==> src/rtl/writeback_unit.sv <==
// writeback_unit
//   Merges ALU results and load data into a small circular queue, then
//   drains one entry per cycle into the register-file write port.
//   Load data is sign/zero-extended at enqueue time, so the queue holds
//   final write values only.
//
// Ports
//   clk, reset_n                  clock, async active-low reset
//   alu_valid/alu_rd/alu_result   ALU producer
//   load_valid/load_rd/load_data  load producer, raw little-endian data
//   load_size                     LB/LH/LW/LD/LBU/LHU/LWU, 111 illegal
//   in_ready                      both producers may present this cycle
//   write_en/addressC/writeBack   registered register-file write port
//   pending                       queue occupancy
//   size_err                      sticky, set when an illegal size is accepted
module writeback_unit #(
    parameter int BUS_DATA_WIDTH = 64,
    parameter int DEPTH          = 4
) (
    input  logic                        clk,
    input  logic                        reset_n,
    input  logic                        alu_valid,
    input  logic [4:0]                  alu_rd,
    input  logic [BUS_DATA_WIDTH-1:0]   alu_result,
    input  logic                        load_valid,
    input  logic [4:0]                  load_rd,
    input  logic [BUS_DATA_WIDTH-1:0]   load_data,
    input  logic [2:0]                  load_size,
    output logic                        in_ready,
    output logic                        write_en,
    output logic [4:0]                  addressC,
    output logic [BUS_DATA_WIDTH-1:0]   writeBack,
    output logic [$clog2(DEPTH):0]      pending,
    output logic                        size_err
);
    localparam int W  = BUS_DATA_WIDTH;
    localparam int PW = $clog2(DEPTH);
    localparam int CW = PW + 1;

    function automatic logic [W-1:0] extend(input logic [W-1:0] d, input logic [2:0] sz);
        logic [W-1:0] v;
        case (sz)
            3'b000:  v = {{(W-8){d[7]}},   d[7:0]};
            3'b001:  v = {{(W-16){d[15]}}, d[15:0]};
            3'b010:  v = {{(W-32){d[31]}}, d[31:0]};
            3'b100:  v = {{(W-8){1'b0}},   d[7:0]};
            3'b101:  v = {{(W-16){1'b0}},  d[15:0]};
            3'b110:  v = {{(W-32){1'b0}},  d[31:0]};
            default: v = d;   // LD, and illegal 111 which behaves as LD
        endcase
        return v;
    endfunction

    logic [4:0]   r_q_rd   [DEPTH];
    logic [W-1:0] r_q_data [DEPTH];
    logic [PW-1:0] r_rptr, r_wptr;
    logic [CW-1:0] r_pending;
    logic          r_write_en;
    logic [4:0]    r_addr;
    logic [W-1:0]  r_wb;
    logic          r_size_err;

    logic          w_ready;
    logic          w_acc_ld, w_acc_alu;
    logic          w_push_ld, w_push_alu;
    logic          w_pop;
    logic [PW-1:0] w_wp_alu;
    logic [W-1:0]  w_ld_ext;

    assign w_ready    = (r_pending <= CW'(DEPTH - 2));
    assign w_acc_ld   = load_valid & w_ready;
    assign w_acc_alu  = alu_valid & w_ready;
    // writes to x0 are dropped at the door
    assign w_push_ld  = w_acc_ld  & (load_rd != 5'd0);
    assign w_push_alu = w_acc_alu & (alu_rd  != 5'd0);
    // pop decision uses pre-edge occupancy, so a push into an empty queue
    // is never forwarded straight to the output
    assign w_pop      = (r_pending != '0);
    // load goes first when both push; ALU lands one slot behind it
    assign w_wp_alu   = r_wptr + PW'(w_push_ld);
    assign w_ld_ext   = extend(load_data, load_size);

    // storage has no reset: occupancy and pointers define what is live
    always_ff @(posedge clk) begin
        if (w_push_ld) begin
            r_q_rd[r_wptr]   <= load_rd;
            r_q_data[r_wptr] <= w_ld_ext;
        end
        if (w_push_alu) begin
            r_q_rd[w_wp_alu]   <= alu_rd;
            r_q_data[w_wp_alu] <= alu_result;
        end
    end

    always_ff @(posedge clk or negedge reset_n) begin
        if (!reset_n) begin
            r_rptr     <= '0;
            r_wptr     <= '0;
            r_pending  <= '0;
            r_write_en <= 1'b0;
            r_addr     <= '0;
            r_wb       <= '0;
            r_size_err <= 1'b0;
        end else begin
            r_wptr    <= r_wptr + PW'(w_push_ld) + PW'(w_push_alu);
            r_pending <= r_pending + CW'(w_push_ld) + CW'(w_push_alu) - CW'(w_pop);
            r_write_en <= w_pop;
            if (w_pop) begin
                r_addr <= r_q_rd[r_rptr];
                r_wb   <= r_q_data[r_rptr];
                r_rptr <= r_rptr + PW'(1);
            end
            if (w_acc_ld && load_size == 3'b111)
                r_size_err <= 1'b1;
        end
    end

    assign in_ready  = w_ready;
    assign write_en  = r_write_en;
    assign addressC  = r_addr;
    assign writeBack = r_wb;
    assign pending   = r_pending;
    assign size_err  = r_size_err;
endmodule

==> config.mk <==
export PLATFORM = asap7
export DESIGN_NAME = writeback_unit
export DESIGN_NICKNAME = d
export VERILOG_FILES = /design/src/rtl/writeback_unit.sv
export SDC_FILE = /design/constraint.sdc
export NUM_CORES = 1
export LEC_CHECK = 0
export CAP_MARGIN = 30
export CORE_MARGIN = 2.5
export CORE_UTILIZATION = 24
export CORNER = BC
export CTS_BUF_LIST = BUFx8_ASAP7_75t_R BUFx16f_ASAP7_75t_R
export CTS_CLUSTER_SIZE = 25
export DETAILED_ROUTE_END_ITERATION = 7
export DONT_BUFFER_PORTS = 1
export SLEW_MARGIN = 20
export SYNTH_ARGS = -nofsm -noshare
export SYNTH_HDL_FRONTEND = slang
export SYNTH_SLANG_ARGS = --single-unit
export TNS_END_PERCENT = 10
==> constraint.sdc <==
# times in ps, capacitances in fF
create_clock -name clk -period 360 [get_ports clk]
set_input_delay 18 -clock clk [delete_from_list [all_inputs] [get_ports clk]]
set_output_delay 18 -clock clk [all_outputs]
set_load 5 [all_outputs]
; Yosys cells after proc, flatten, opt, wreduce, memory -nomap -nowiden
; Memories as Yosys holds them, arrays and structs flattened. A register that Yosys moved wholly into a read port is not among the register bits.
; Index checks and enable logic that the tools add are counted.
[word_totals]
regBits = 9
latch_bits = 0
ram_bits = 276
romBits = 0
word_cells = 36
mem_count = 2
[op_classes]
addsub = 6
mul = 0
div = 0
magnitude_cmp = 1
n_eq_ne = 6
shift = 0
mux = 5
bitwise = 4
n_reduce_logical = 7
[mem_list]
columns = memory, depth, width, rd, rd_clocked_by_memory_dff, wr, line_no
row1 = r_q_data, 4, 64, 1, 1, 2, 55  ; logic [W-1:0] r_q_data [DEPTH];
row2 = r_q_rd, 4, 5, 1, 1, 2, 54  ; logic [4:0] r_q_rd [DEPTH];
[op_table]
columns = op, count
row1 = case mux 64 bit (6 select lines), 1
row2 = "== test 3 bit, second input constant", 4
row3 = nonzero test 5 bit, 2
row4 = adder 3 x 1 -> 3 bit, 2
row5 = adder 2 x 1 -> 2 bit, 2
row6 = AND 1 bit, 4
row7 = two-way mux 1 bit, 4
row8 = "== test 3 x 1 -> 1 bit, second input constant", 1
row9 = "== test 3 x 2 -> 1 bit, second input constant", 1
row10 = "less-or-equal comparator 3 x 2 -> 1 bit, second input constant", 1
row11 = zero test 3 bit, 1
row12 = nonzero test 3 bit, 1
row13 = subtractor 3 x 1 -> 3 bit, 1
row14 = "adder 2 x 1 -> 2 bit, second input constant", 1
row15 = zero test 1 bit, 2
row16 = logical AND 1 bit, 1

; Depth between registers and ports, before layout
; Gate-level depths: netlist of run 1.
[depth]
ltp_word = 6
depth_mapped = 11
ltp_nobuf = 8

; Least setup slack after synthesis of run 1
; OpenSTA, ideal clock, no wires.
[synth_path]
path_kind = reg-to-reg
startpoint = register r_pending[1] (netlist: pending[1])
endpoint = register r_pending[1] (netlist: pending[1])
setup_time_ps = 15.0
arrival_time_ps = 245.0
required_ps = 345.0
path_slack_ps = 100.0
stages_incl_launch_ff = 11
synth_period_minus_slack_ps = 260.0
path_cell_list = DFFASRHQNx1 OA211x2 NAND2x2 INVx3 BUFx3 BUFx3 BUFx3 FAx1 INVx1 FAx1 INVx1
[synth_via]
elab_chain_len = 6
word_cells_on_any_way = 9
classes_between = add/sub: 3 / order compare: 1 / bitwise: 4 / reduce/logical: 1
[synth_rtl]
columns = element, line_no
row1 = "start, declared", 57  ; logic [CW-1:0] r_pending;
row2 = "start signal, assigned", 106  ; r_pending <= r_pending + CW'(w_push_ld) + CW'(w_push_alu) - CW'(w_pop);
row3 = less-or-equal comparator 3 x 2 -> 1 bit, 70  ; assign w_ready = (r_pending <= CW'(DEPTH - 2));
row4 = AND 1 bit, 71  ; assign w_acc_ld = load_valid & w_ready;
row5 = AND 1 bit, 74  ; assign w_push_ld = w_acc_ld & (load_rd != 5'd0);
row6 = adder 3 x 1 -> 3 bit (2 in a row), 106
row7 = subtractor 3 x 1 -> 3 bit *, 106
; Every way passes the cells marked *; elsewhere a longest branch is shown, timed or not.
; A chain may end at the register's enable or synchronous reset.

==> impl_results.md, run 1 <==
- Worst-path maximum fanout: approximately 70
- Antenna fix cells: 0
- M3 wire length: 4350 um
- Hold Vio Cnt, Final: 0
- Final setup fails: 1
- Clock transition at path regs: ~17 ps
- Share of post-route cells with drive strength above 1: 0.449
- Post-place instance area: 262 um^2
- Sequential share of power: 0.326
- Gr usage total: 0.0724
- Reg2reg start: pending[1]$_DFF_PN0_
- Root buf cell: BUFx8
- Slew Limit Fails: 2
- Violated checks: max-slew violations, negative setup slack
- Die Span X: 38.0 um
- Cell area after synthesis: between 200 and 300 um^2
- Post-route cell area: approximately 320 um^2
- Sw frac: 0.370
- IO Count: 220
- Clock power share: 0.114
- Die area: 1440 um^2
- First DRT Iteration DRCs: 547
- Post-layout min period: 362 ps
- H-tree levels: 1
- Die height: 38.0 um
- Min-delay worst type: in2reg
- XOR/XNOR Fraction of Synth Area: 0.00246
- Worst Path Required: 423 ps
- I/O Buffers: 0
- P_int: between 0.005 and 0.006 W
- Row Count: between 100 and 150
- HPWL Detailed: approximately 5700 um
- Worst-Skew Late Latency: 74 ps
- Cells after synthesis: 1972
- CTS tree: done
- Post-CTS repair timing setup buffer count: 0
- CP Launch Type: flip-flop
- Num CTS Buffers: 20
- Hold path start: alu_result[59]
- Vias in the first global route: approximately 18000
- PwrDens: 29600 nW/um^2
- Layout Skew: between 9 and 10 ps
- Via/cell ratio: between 7 and 8
- Area grow syn2layout: 23.1%
- Area share of and/or/nand/nor cells after synthesis: 0.101
- Sw power: 0.00353 W
- Largest net degree at the start of global routing: between 90 and 100
- RSZ-0062 raised after global routing: no
- Vias: 23179
- Sink Count: 354
- Fmax: 2760 MHz
- Critical path class: reg2reg
- Worst EP arrival: about 420 ps
- Synthesized-area fraction occupied by adder cells: 0.00207
- Starting Density: 0.243
- GRT overflow: 0
- DR WL M4: 1210 um
- 1st-pass router iterations: 4
- Core Region: between 1000 and 1500 um^2
- Register area share after synthesis: 0.421
- Crit path capture type: flip-flop
- Placer Congestion: 0.545
- First-pass GRT wire length: 12600 um
- Fill count: 4985
- Post-synthesis area per instance: 0.132 um^2
- Final wirelength: 9470 um
- Period utilisation layout: 1.01
- Final design utilization: 0.299
- Dpl cells: 2195
- Largest family of logic cells by synthesized area: compound AO/OA/AOI/OAI gates
- Layout net count: roughly 2800
- Yosys Warn Count: 1
- MaxCap Viol Count: 0
- Area fraction in compound gates after synthesis: 0.355
- Worst-case clock buffer depth: 3
- Slew Limit Headroom: -0.000459
- DRC viols: 0
- WL/cell: 3.23 um
- Slew @ Worst Pin: 320 ps
- Cell variety after synth: 40
- WL M2: roughly 3500 um
- Final WS setup: -2.02 ps
- Seq cells post-synth: ~350
- Peak VDD IR: 8800 uV
- Max Used Layer: M6
- Leakage: around 180 nW
- Non-Filler Instances: roughly 2900
- Critical Path Start: pending[1]$_DFF_PN0_
- Combinational share of power: 0.560
- Post-DRT Antenna Nets: 0
- Status: finished, violations left
==> worst paths after layout <==
check,end,slack (ps),depth (start not counted)
setup / recovery,r_q_data[0][20]$_DFFE_PP_,-2,8
hold / removal,r_q_data[2][59]$_DFFE_PP_,3,5
setup reg to reg,r_q_data[0][20]$_DFFE_PP_,-2,8
hold reg to reg,r_q_data[0][27]$_DFFE_PP_,45,2
max in group asynchronous,writeBack[31]$_DFFE_PN0P_,287,6
min in group asynchronous,writeBack[5]$_DFFE_PN0P_,11,6
==> state kept, by name, summed over array words and instances, names as in the netlist <==
name and count:
r_q_data 256, r_q_rd 20, pending 3, r_rptr 2
size_err 1, addressC 5, writeBack 64, write_en 1
r_wptr 2
==> timing repair <==
action / CTS / global route
endpoints found under the hold margin: 355 / 178
setup endpoints to repair: 0 / 9
hold buffers: 450 / 251
==> through the flow <==
| step | setup TNS [ps] | total power, W | worst slack [ps] | hold WS (ps) |
|---|---|---|---|---|
| floorplan | 0 | 0.00717 | 100 | 1.10 |
| global placement | 0 | 0.00766 | 43.6 | 13.1 |
| detailed placement | 0 | 0.00768 | 42.5 | 12.7 |
| CTS | 0 | 0.00927 | 31.3 | -43.0 |
| global route | 0 | 0.00981 | 4.04 | -0.554 |
| finish | -2.02 | 0.00952 | -2.02 | 2.84 |
==> synth_stat cells <==
cell	count	share of area
AND5x1	2	0.00089
AO22x1	71	0.036
BUFx6f	9	0.0050
BUFx2	164	0.046
OR2x2	30	0.010
OA21x2	98	0.038
OR3x1	53	0.018
AND2x2	4	0.0013
OR5x1	2	0.00089
AOI21x1	3	0.0013
NOR2x1	31	0.010
AND3x1	25	0.0084
BUFx12f	2	0.0020
DFFHQNx1	276	0.31
AO222x2	88	0.059
DFFASRHQNx1	78	0.11
XNOR2x2	4	0.0025
AO21x1	168	0.056
OA22x2	25	0.014
OA211x2	140	0.063
OR4x1	2	0.00078
AND3x2	2	0.00078
AND4x1	3	0.0012
NAND2x2	1	0.00056
OR3x2	1	0.00039
AO221x2	1	0.00061
AND2x4	1	0.00056
INVx1	336	0.056
BUFx4f	5	0.0022
AO221x1	43	0.024
TIEHIx1	1	0.00017
FAx1	2	0.0016
MAJx2	1	0.00050
AO32x1	138	0.062
BUFx3	16	0.0054
NAND2x1	140	0.047
AO21x2	3	0.0012
NAND3x1	1	0.00061
INVx3	1	0.00028
OA221x2	1	0.00089
==> cell usage in the layout (no fill, tap or decap), types with 3 or more instances in the layout <==
cell type	instances
NOR2x1	31
OA211x2	141
OR3x1	52
OA22x2	25
AND2x2	4
INVx2	5
DFFHQNx1	276
BUFx3	24
BUFx2	699
AO22x1	71
AND3x1	22
AO221x1	43
NAND2x1	140
OA21x2	98
AO222x2	88
INVx3	5
BUFx16f	18
TIEHIx1	78
DFFASRHQNx1	78
BUFx8	7
AND3x2	5
AND4x1	3
XNOR2x2	4
INVx1	337
AO32x1	138
OR2x2	30
AOI21x1	3
BUFx6f	14
AO21x1	168
AO21x2	3
==> cell families after synthesis <==
| family | after synthesis |
|---|---|
| and+or+nand+nor | 298 |
| other | 1 |
| buffers and inverters | 533 |
| AOI/OAI and AO/OA | 779 |
| DFF | 354 |
| xor gates and xnor gates | 4 |
| adders and majority gates | 3 |
==> power groups by stage <==
stage | sequential [W] | combinational, W | clock [W]
floorplan | 0.00312 | 0.00405 | 0
global placement | 0.00315 | 0.00450 | 0
detailed placement | 0.00315 | 0.00452 | 0
CTS | 0.00311 | 0.00508 | 0.00109
global route | 0.00314 | 0.00554 | 0.00113
finish | 0.00311 | 0.00533 | 0.00109
==> cell type report <==
cell class                 count  area (um^2)  area share
multi-input combinational   1085          121       0.375
clock buffer                  22         6.33      0.0197
tie                           78         3.41      0.0106
inverter                     337         14.8      0.0461
clock inverter                14         1.24     0.00385
sequential                   354          110       0.342
timing repair buffer         741         56.2       0.175
tap                          303         8.84      0.0275
==> per-layer routing <==
metal  up-vias  track usage
M5           6       0.0218
M7           -            0
M4         264       0.0317
M3        1808        0.141
M1        8355            -
M6           0            0
M2       12746        0.159
==> worst max-delay path, cell delays in order, from the launching register on <==
cell and delay, ps:
DFFASRHQNx1 66, OA211x2 46, AND3x2 41, AO21x2 30, BUFx6f 23, AO32x1 47
BUFx2 14, AO21x1 15, BUFx2 14
No activity file was read; power rests on OpenSTA's default activity.
==> inputs of run 2 (changes only) <==
--- a/config.mk
+++ b/config.mk
@@ -13,6 +13,7 @@
 export CTS_CLUSTER_SIZE = 25
 export DETAILED_ROUTE_END_ITERATION = 7
 export DONT_BUFFER_PORTS = 1
+export PLACE_DENSITY = 0.46
 export SLEW_MARGIN = 20
 export SYNTH_ARGS = -nofsm -noshare
 export SYNTH_HDL_FRONTEND = slang
==> run 2 against run 1 <==
Net effect: the flow now finishes without violations; sequential cell count is the same; clock power grew 4%; first-iteration DRC count grew 22%; largest cell class unchanged; sequential power is essentially flat; via count grew 4.1%; sequential share of layout area is essentially flat; largest power group unchanged; core utilization is essentially flat.
==> impl_results.md, run 2 (synthesis gave the netlist of run 1 again) <==
- Share of post-route cells with drive strength above 1: 0.451 (was 0.449)
- Worst-case clock buffer depth: 3 (unchanged)
- Final WS setup: 28.9 ps (was -2.02 ps)
- Slew @ Worst Pin: 196 ps (was 320 ps)
- Worst Path Required: 426 ps (was 423 ps)
- Period utilisation layout: 0.920 (was 1.01)
- Post-DRT Antenna Nets: 0 (unchanged)
- Antenna fix cells: 0 (unchanged)
- Fill count: 5080 (was 4985)
- Fmax: 3020 MHz (was 2760 MHz)
- Status: finished clean (was finished, violations left)
- WL/cell: 3.54 um (was 3.23 um)
- I/O Buffers: 0 (unchanged)
- RSZ-0062 raised after global routing: no (unchanged)
- PwrDens: 30000 nW/um^2 (was 29600 nW/um^2)
- Slew Limit Fails: 0 (was 2)
- IO Count: 220 (unchanged)
- GRT overflow: 0 (unchanged)
- Most common cell after layout, fill and taps aside: BUFx2 (unchanged)
- Die height: 38.0 um (unchanged)
- Post-CTS repair timing setup buffer count: 0 (unchanged)
- Area grow syn2layout: 23.3% (was 23.1%)
- Worst-path maximum fanout: 26 (was 69)
- Max reg flops: 256 (unchanged)
- CP Launch Type: flip-flop (unchanged)
- First-pass GRT wire length: 13700 um (was 12600 um)
- Multi-input gate area: 121 um^2 (about the same)
- Placer Congestion: 0.541 (was 0.545)
- Die Span X: 38.0 um (unchanged)
- Sink Count: 354 (unchanged)
- Critical path class: reg2reg (unchanged)
- Final design utilization: 0.299 (about the same)
- Crit path capture type: flip-flop (unchanged)
- Final setup fails: 0 (was 1)
- Layout net count: 2772 (was 2764)
- Post-layout min period: 331 ps (was 362 ps)
- Largest reg by FF count: r_q_data (unchanged)
- Vias: 24127 (was 23179)
- Worst hold stages: 3 (was 5)
- Die area: 1440 um^2 (unchanged)
- Commonest cells after routing, fill and taps aside: BUFx2, INVx1, DFFHQNx1 (unchanged)
- H-tree levels: 1 (unchanged)
- Root buf cell: BUFx8 (unchanged)
- Row Count: 121 (unchanged)
- Setup WS pre-CTS: 47.0 ps (was 42.5 ps)
- Slew Limit Headroom: 0.387 (was -0.000459)
- Worst EP arrival: 397 ps (was 425 ps)
- Via/cell ratio: 8.20 (was 7.90)
- 1st-pass router iterations: 6 (was 4)
- Hold Vio Cnt, Final: 0 (unchanged)
- Final wirelength: 10400 um (was 9470 um)
- R2R depth: 8 (unchanged)
- Leakage: 180 nW (about the same)
- HPWL Detailed: 6110 um (was 5750 um)
- DRC viols: 0 (unchanged)
- Clock transition at path regs: 14 ps (was 17 ps)
- Core Region: 1080 um^2 (unchanged)
- Num CTS Buffers: 21 (was 20)
- Worst-Skew Late Latency: 74 ps (about the same)
- Starting Density: 0.243 (unchanged)
- Peak VDD IR: 6940 uV (was 8800 uV)
- MaxCap Viol Count: 0 (unchanged)
- Layout Skew: 9.68 ps (was 9.31 ps)
- FF+latch area: 110 um^2 (unchanged)
- Largest net degree at the start of global routing: 79 (was 97)
- Hold_buf cts: 452 (was 450)
- Gr usage total: 0.0797 (was 0.0724)
- Post-route cell area: 322 um^2 (about the same)
- Final setup TNS: 0 ps (was -2.02 ps)
- Post-place instance area: 263 um^2 (was 262 um^2)
- Vias in the first global route: 20083 (was 18346)
- Min-delay worst type: in2reg (unchanged)
- CTS tree: done (unchanged)
- First DRT Iteration DRCs: 666 (was 547)
==> run 2: cell type report <==
type,count,area share
clock inverter,11,0.00217
inverter,337,0.0460
tie,78,0.0106
sequential,354,0.342
tap,303,0.0275
timing repair buffer,749,0.176
multi-input combinational,1084,0.375
clock buffer,25,0.0217
==> run 2: worst paths after layout <==
| kind | start | to | slack (ps) |
|---|---|---|---|
| max | pending[1]$_DFF_PN0_ | r_q_data[3][56]$_DFFE_PP_ | 29 |
| min | load_size[0] | r_q_data[0][46]$_DFFE_PP_ | 2 |
| max reg2reg | pending[1]$_DFF_PN0_ | r_q_data[3][56]$_DFFE_PP_ | 29 |
| min reg2reg | r_q_data[0][50]$_DFFE_PP_ | r_q_data[0][50]$_DFFE_PP_ | 45 |
| max in group asynchronous | reset_n | writeBack[0]$_DFFE_PN0P_ | 292 |
| min in group asynchronous | reset_n | writeBack[58]$_DFFE_PN0P_ | 10 |
==> run 2: stage by stage <==
step | std cells | total power [W] | hold WS [ps]
after floorplan | 2049 | 0.00717 | 1.10
after global placement | 2201 | 0.00773 | 10.5
after detailed placement | 2203 | 0.00778 | 9.89
after CTS | 2691 | 0.00940 | -41.1
after global routing | 2941 | 0.00995 | -1.79
final | 2941 | 0.00966 | 2.39
==> run 2: worst max-delay path: stages (launching register included) <==
cell         delay [ps]
DFFASRHQNx1          62
OA211x2              45
AND3x1               22
OR3x2                26
AO21x2               50
BUFx6f               33
AO222x2              38
BUFx2                14
BUFx2                12
==> run 2: power breakdown <==
part	switching [W]	internal (W)	leakage [nW]
registers	0.000337	0.00277	52.7
logic	0.00273	0.00270	120
clock network	0.000569	0.000558	7.36
==> run 2: routing by layer <==
layer,track usage,vias up,wire [um]
M4,0.0300,276,1100
M6,0,2,9
M5,0.0233,12,466
M3,0.165,1917,5010
M2,0.169,13553,3800
M1,-,8367,-
M7,0,-,6
==> inputs of run 3 (changes only) <==
==> constraint.sdc (replaced) <==
# times in ps, capacitances in fF
create_clock -name clk -period 360 [get_ports clk]
set_input_delay 72 -clock clk [delete_from_list [all_inputs] [get_ports clk]]
set_output_delay 72 -clock clk [all_outputs]
set_load 5 [all_outputs]
==> run 3 against run 2 <==
Net effect: wire length decreased by 7.3%; fmax increased by 6.1%; clock power decreased by 4%; hold slack improved by 0.28 ps; critical endpoint is now r_q_rd[1][3]$_DFFE_PP_.
==> impl_results.md, run 3 (synthesis gave the netlist of run 1 again) <==
- Vias: 20524 (was 24127)
- First DRT Iteration DRCs: 479 (was 666)
- Die area: 1440 um^2 (unchanged)
- GRT overflow: 0 (unchanged)
- Via/cell ratio: 9.00 (was 8.20)
- Crit path capture type: flip-flop (unchanged)
- 1st-pass router iterations: 5 (was 6)
- Num CTS Buffers: 21 (unchanged)
- Sw power: 0.00339 W (was 0.00364 W)
- Fmax: 3210 MHz (was 3020 MHz)
- Sequential share of power: 0.352 (was 0.322)
- Root buf cell: BUFx8 (unchanged)
- Slew @ Worst Pin: 280 ps (was 196 ps)
- Worst EP arrival: 378 ps (was 397 ps)
- First-pass GRT wire length: 13100 um (was 13700 um)
- Die Span X: 38.0 um (unchanged)
- Worst-case clock buffer depth: 3 (unchanged)
- Slew Limit Fails: 0 (unchanged)
- CP Launch Type: flip-flop (unchanged)
- Status: finished clean (unchanged)
- Placer Congestion: 0.532 (was 0.541)
- WL/cell: 4.23 um (was 3.54 um)
- Die height: 38.0 um (unchanged)
- Sink Count: 354 (unchanged)
- Share of post-route cells with drive strength above 1: 0.267 (was 0.451)
- HPWL Detailed: 6160 um (was 6110 um)
- Post-Route Hold Slack: 2.67 ps (was 2.39 ps)
- RSZ-0062 raised after global routing: no (unchanged)
- Multi-input gate area: 121 um^2 (unchanged)
- Area grow syn2layout: 4.63% (was 23.3%)
- Max reg flops: 256 (unchanged)
- Largest reg by FF count: r_q_data (unchanged)
- Final setup fails: 0 (unchanged)
- PwrDens: 32300 nW/um^2 (was 30000 nW/um^2)
- Worst-path maximum fanout: 46 (was 26)
- Final wirelength: 9640 um (was 10400 um)
- Pwr Total: 0.00883 W (was 0.00966 W)
- CTS tree: done (unchanged)
- Slew Limit Headroom: 0.125 (was 0.387)
- Commonest cells after routing, fill and taps aside: INVx1, DFFHQNx1, AO21x1 (was BUFx2, INVx1, DFFHQNx1)
- Gr usage total: 0.0764 (was 0.0797)
- Post-DRT Antenna Nets: 0 (unchanged)
- Row Count: 121 (unchanged)
- Min-delay worst type: in2reg (unchanged)
- Post-CTS Resized: 0
- Clock power share: 0.123 (was 0.117)
- DRC viols: 0 (unchanged)
- Core Region: 1080 um^2 (unchanged)
- Layout Skew: 7.82 ps (was 9.68 ps)
- Largest net degree at the start of global routing: 83 (was 79)
- Period utilisation layout: 0.867 (was 0.920)
- Worst-Skew Late Latency: 73 ps (was 74 ps)
- Post-CTS repair timing setup buffer count: 0 (unchanged)
- FF+latch area: 110 um^2 (unchanged)
- MaxCap Viol Count: 0 (unchanged)
- Most common cell after layout, fill and taps aside: INVx1 (was BUFx2)
- Hold Vio Cnt, Final: 0 (unchanged)
- Combinational share of power: 0.525 (was 0.562)
- Worst Path Required: 426 ps (about the same)
- Antenna fix cells: 0 (unchanged)
- I/O Buffers: 0 (unchanged)
- Fill count: 4681 (was 5080)
- Post-layout min period: 312 ps (was 331 ps)
- Vias in the first global route: 17851 (was 20083)
- H-tree levels: 1 (unchanged)
- Critical path class: reg2reg (unchanged)
- Post-place instance area: 263 um^2 (about the same)
- IO Count: 220 (unchanged)
- P_int: 0.00544 W (was 0.00603 W)
- Post-route cell area: 273 um^2 (was 322 um^2)
- Final setup TNS: 0 ps (unchanged)
- Clock transition at path regs: 20 ps (was 14 ps)
- Starting Density: 0.243 (unchanged)
- Peak VDD IR: 7060 uV (was 6940 uV)
- Leakage: 149 nW (was 180 nW)
- Sw frac: 0.384 (was 0.377)
- Layout net count: 2112 (was 2772)
## run 3: changes by cell type in the layout (fill, tap and decap cells not counted), sizes merged
cell / change
INV: +4
BUF: -664
## run 3: path summary, 6_finish.rpt
path | startpoint | to | slack [ps] | cells past startpoint
max | pending[1]$_DFF_PN0_ | r_q_rd[1][3]$_DFFE_PP_ | 48 | 7
min | alu_result[31] | r_q_data[3][31]$_DFFE_PP_ | 3 | 1
max reg2reg | pending[1]$_DFF_PN0_ | r_q_rd[1][3]$_DFFE_PP_ | 48 | 7
min reg2reg | r_q_rd[0][4]$_DFFE_PP_ | r_q_rd[0][4]$_DFFE_PP_ | 45 | 2
max in group asynchronous | reset_n | writeBack[6]$_DFFE_PN0P_ | 272 | 2
min in group asynchronous | reset_n | writeBack[53]$_DFFE_PN0P_ | 15 | 1
## run 3: area by class of cell
cell class                      instances  area share
Clock buffer                           21      0.0231
Tie cell                               78      0.0125
Timing Repair Buffer                   89      0.0302
Inverter                              337      0.0542
Clock inverter                         15     0.00374
Tap cell                              303      0.0323
Multi-Input combinational cell       1084       0.441
Sequential cell                       354       0.403
## run 3: through the flow
stage	utilization	setup slack, ps	instances
after floorplan	-	73.8	2049
after global placement	0.245	48.8	2212
after detailed placement	0.245	41.8	2212
after CTS	0.253	60.7	2275
after global routing	0.254	42.7	2281
final	0.254	48.0	2281
## run 3: power by group through the flow
stage	combinational, W	clock [W]	sequential (W)
6_report	0.00464	0.00109	0.00310
5_1_grt	0.00486	0.00114	0.00314
4_1_cts	0.00465	0.00110	0.00311
3_5_place_dp	0.00461	0	0.00316
3_3_place_gp	0.00458	0	0.00315
2_1_floorplan	0.00405	0	0.00312
## run 3: what timing repair did
action	in CTS	in global routing
hold buffers	27	5
setup endpoints to repair	0	0
endpoints found under the hold margin	73	5
## run 3: worst max-delay path, stage by stage (launching register included)
cell         delay (ps)
DFFASRHQNx1          63
OA211x2              35
BUFx3                27
AND5x1               26
OR3x2                30
BUFx6f               22
OA221x2              44
AO21x1               16
## run 3: layer usage
metal,routed length [um],track usage,vias to the layer above,part of all wire
M1,-,-,7047,-
M5,447,0.0225,0,0.046
M2,3520,0.163,11711,0.36
M3,4530,0.155,1535,0.47
M6,0,0,0,0
M4,1140,0.0321,231,0.12
M7,0,0,-,0
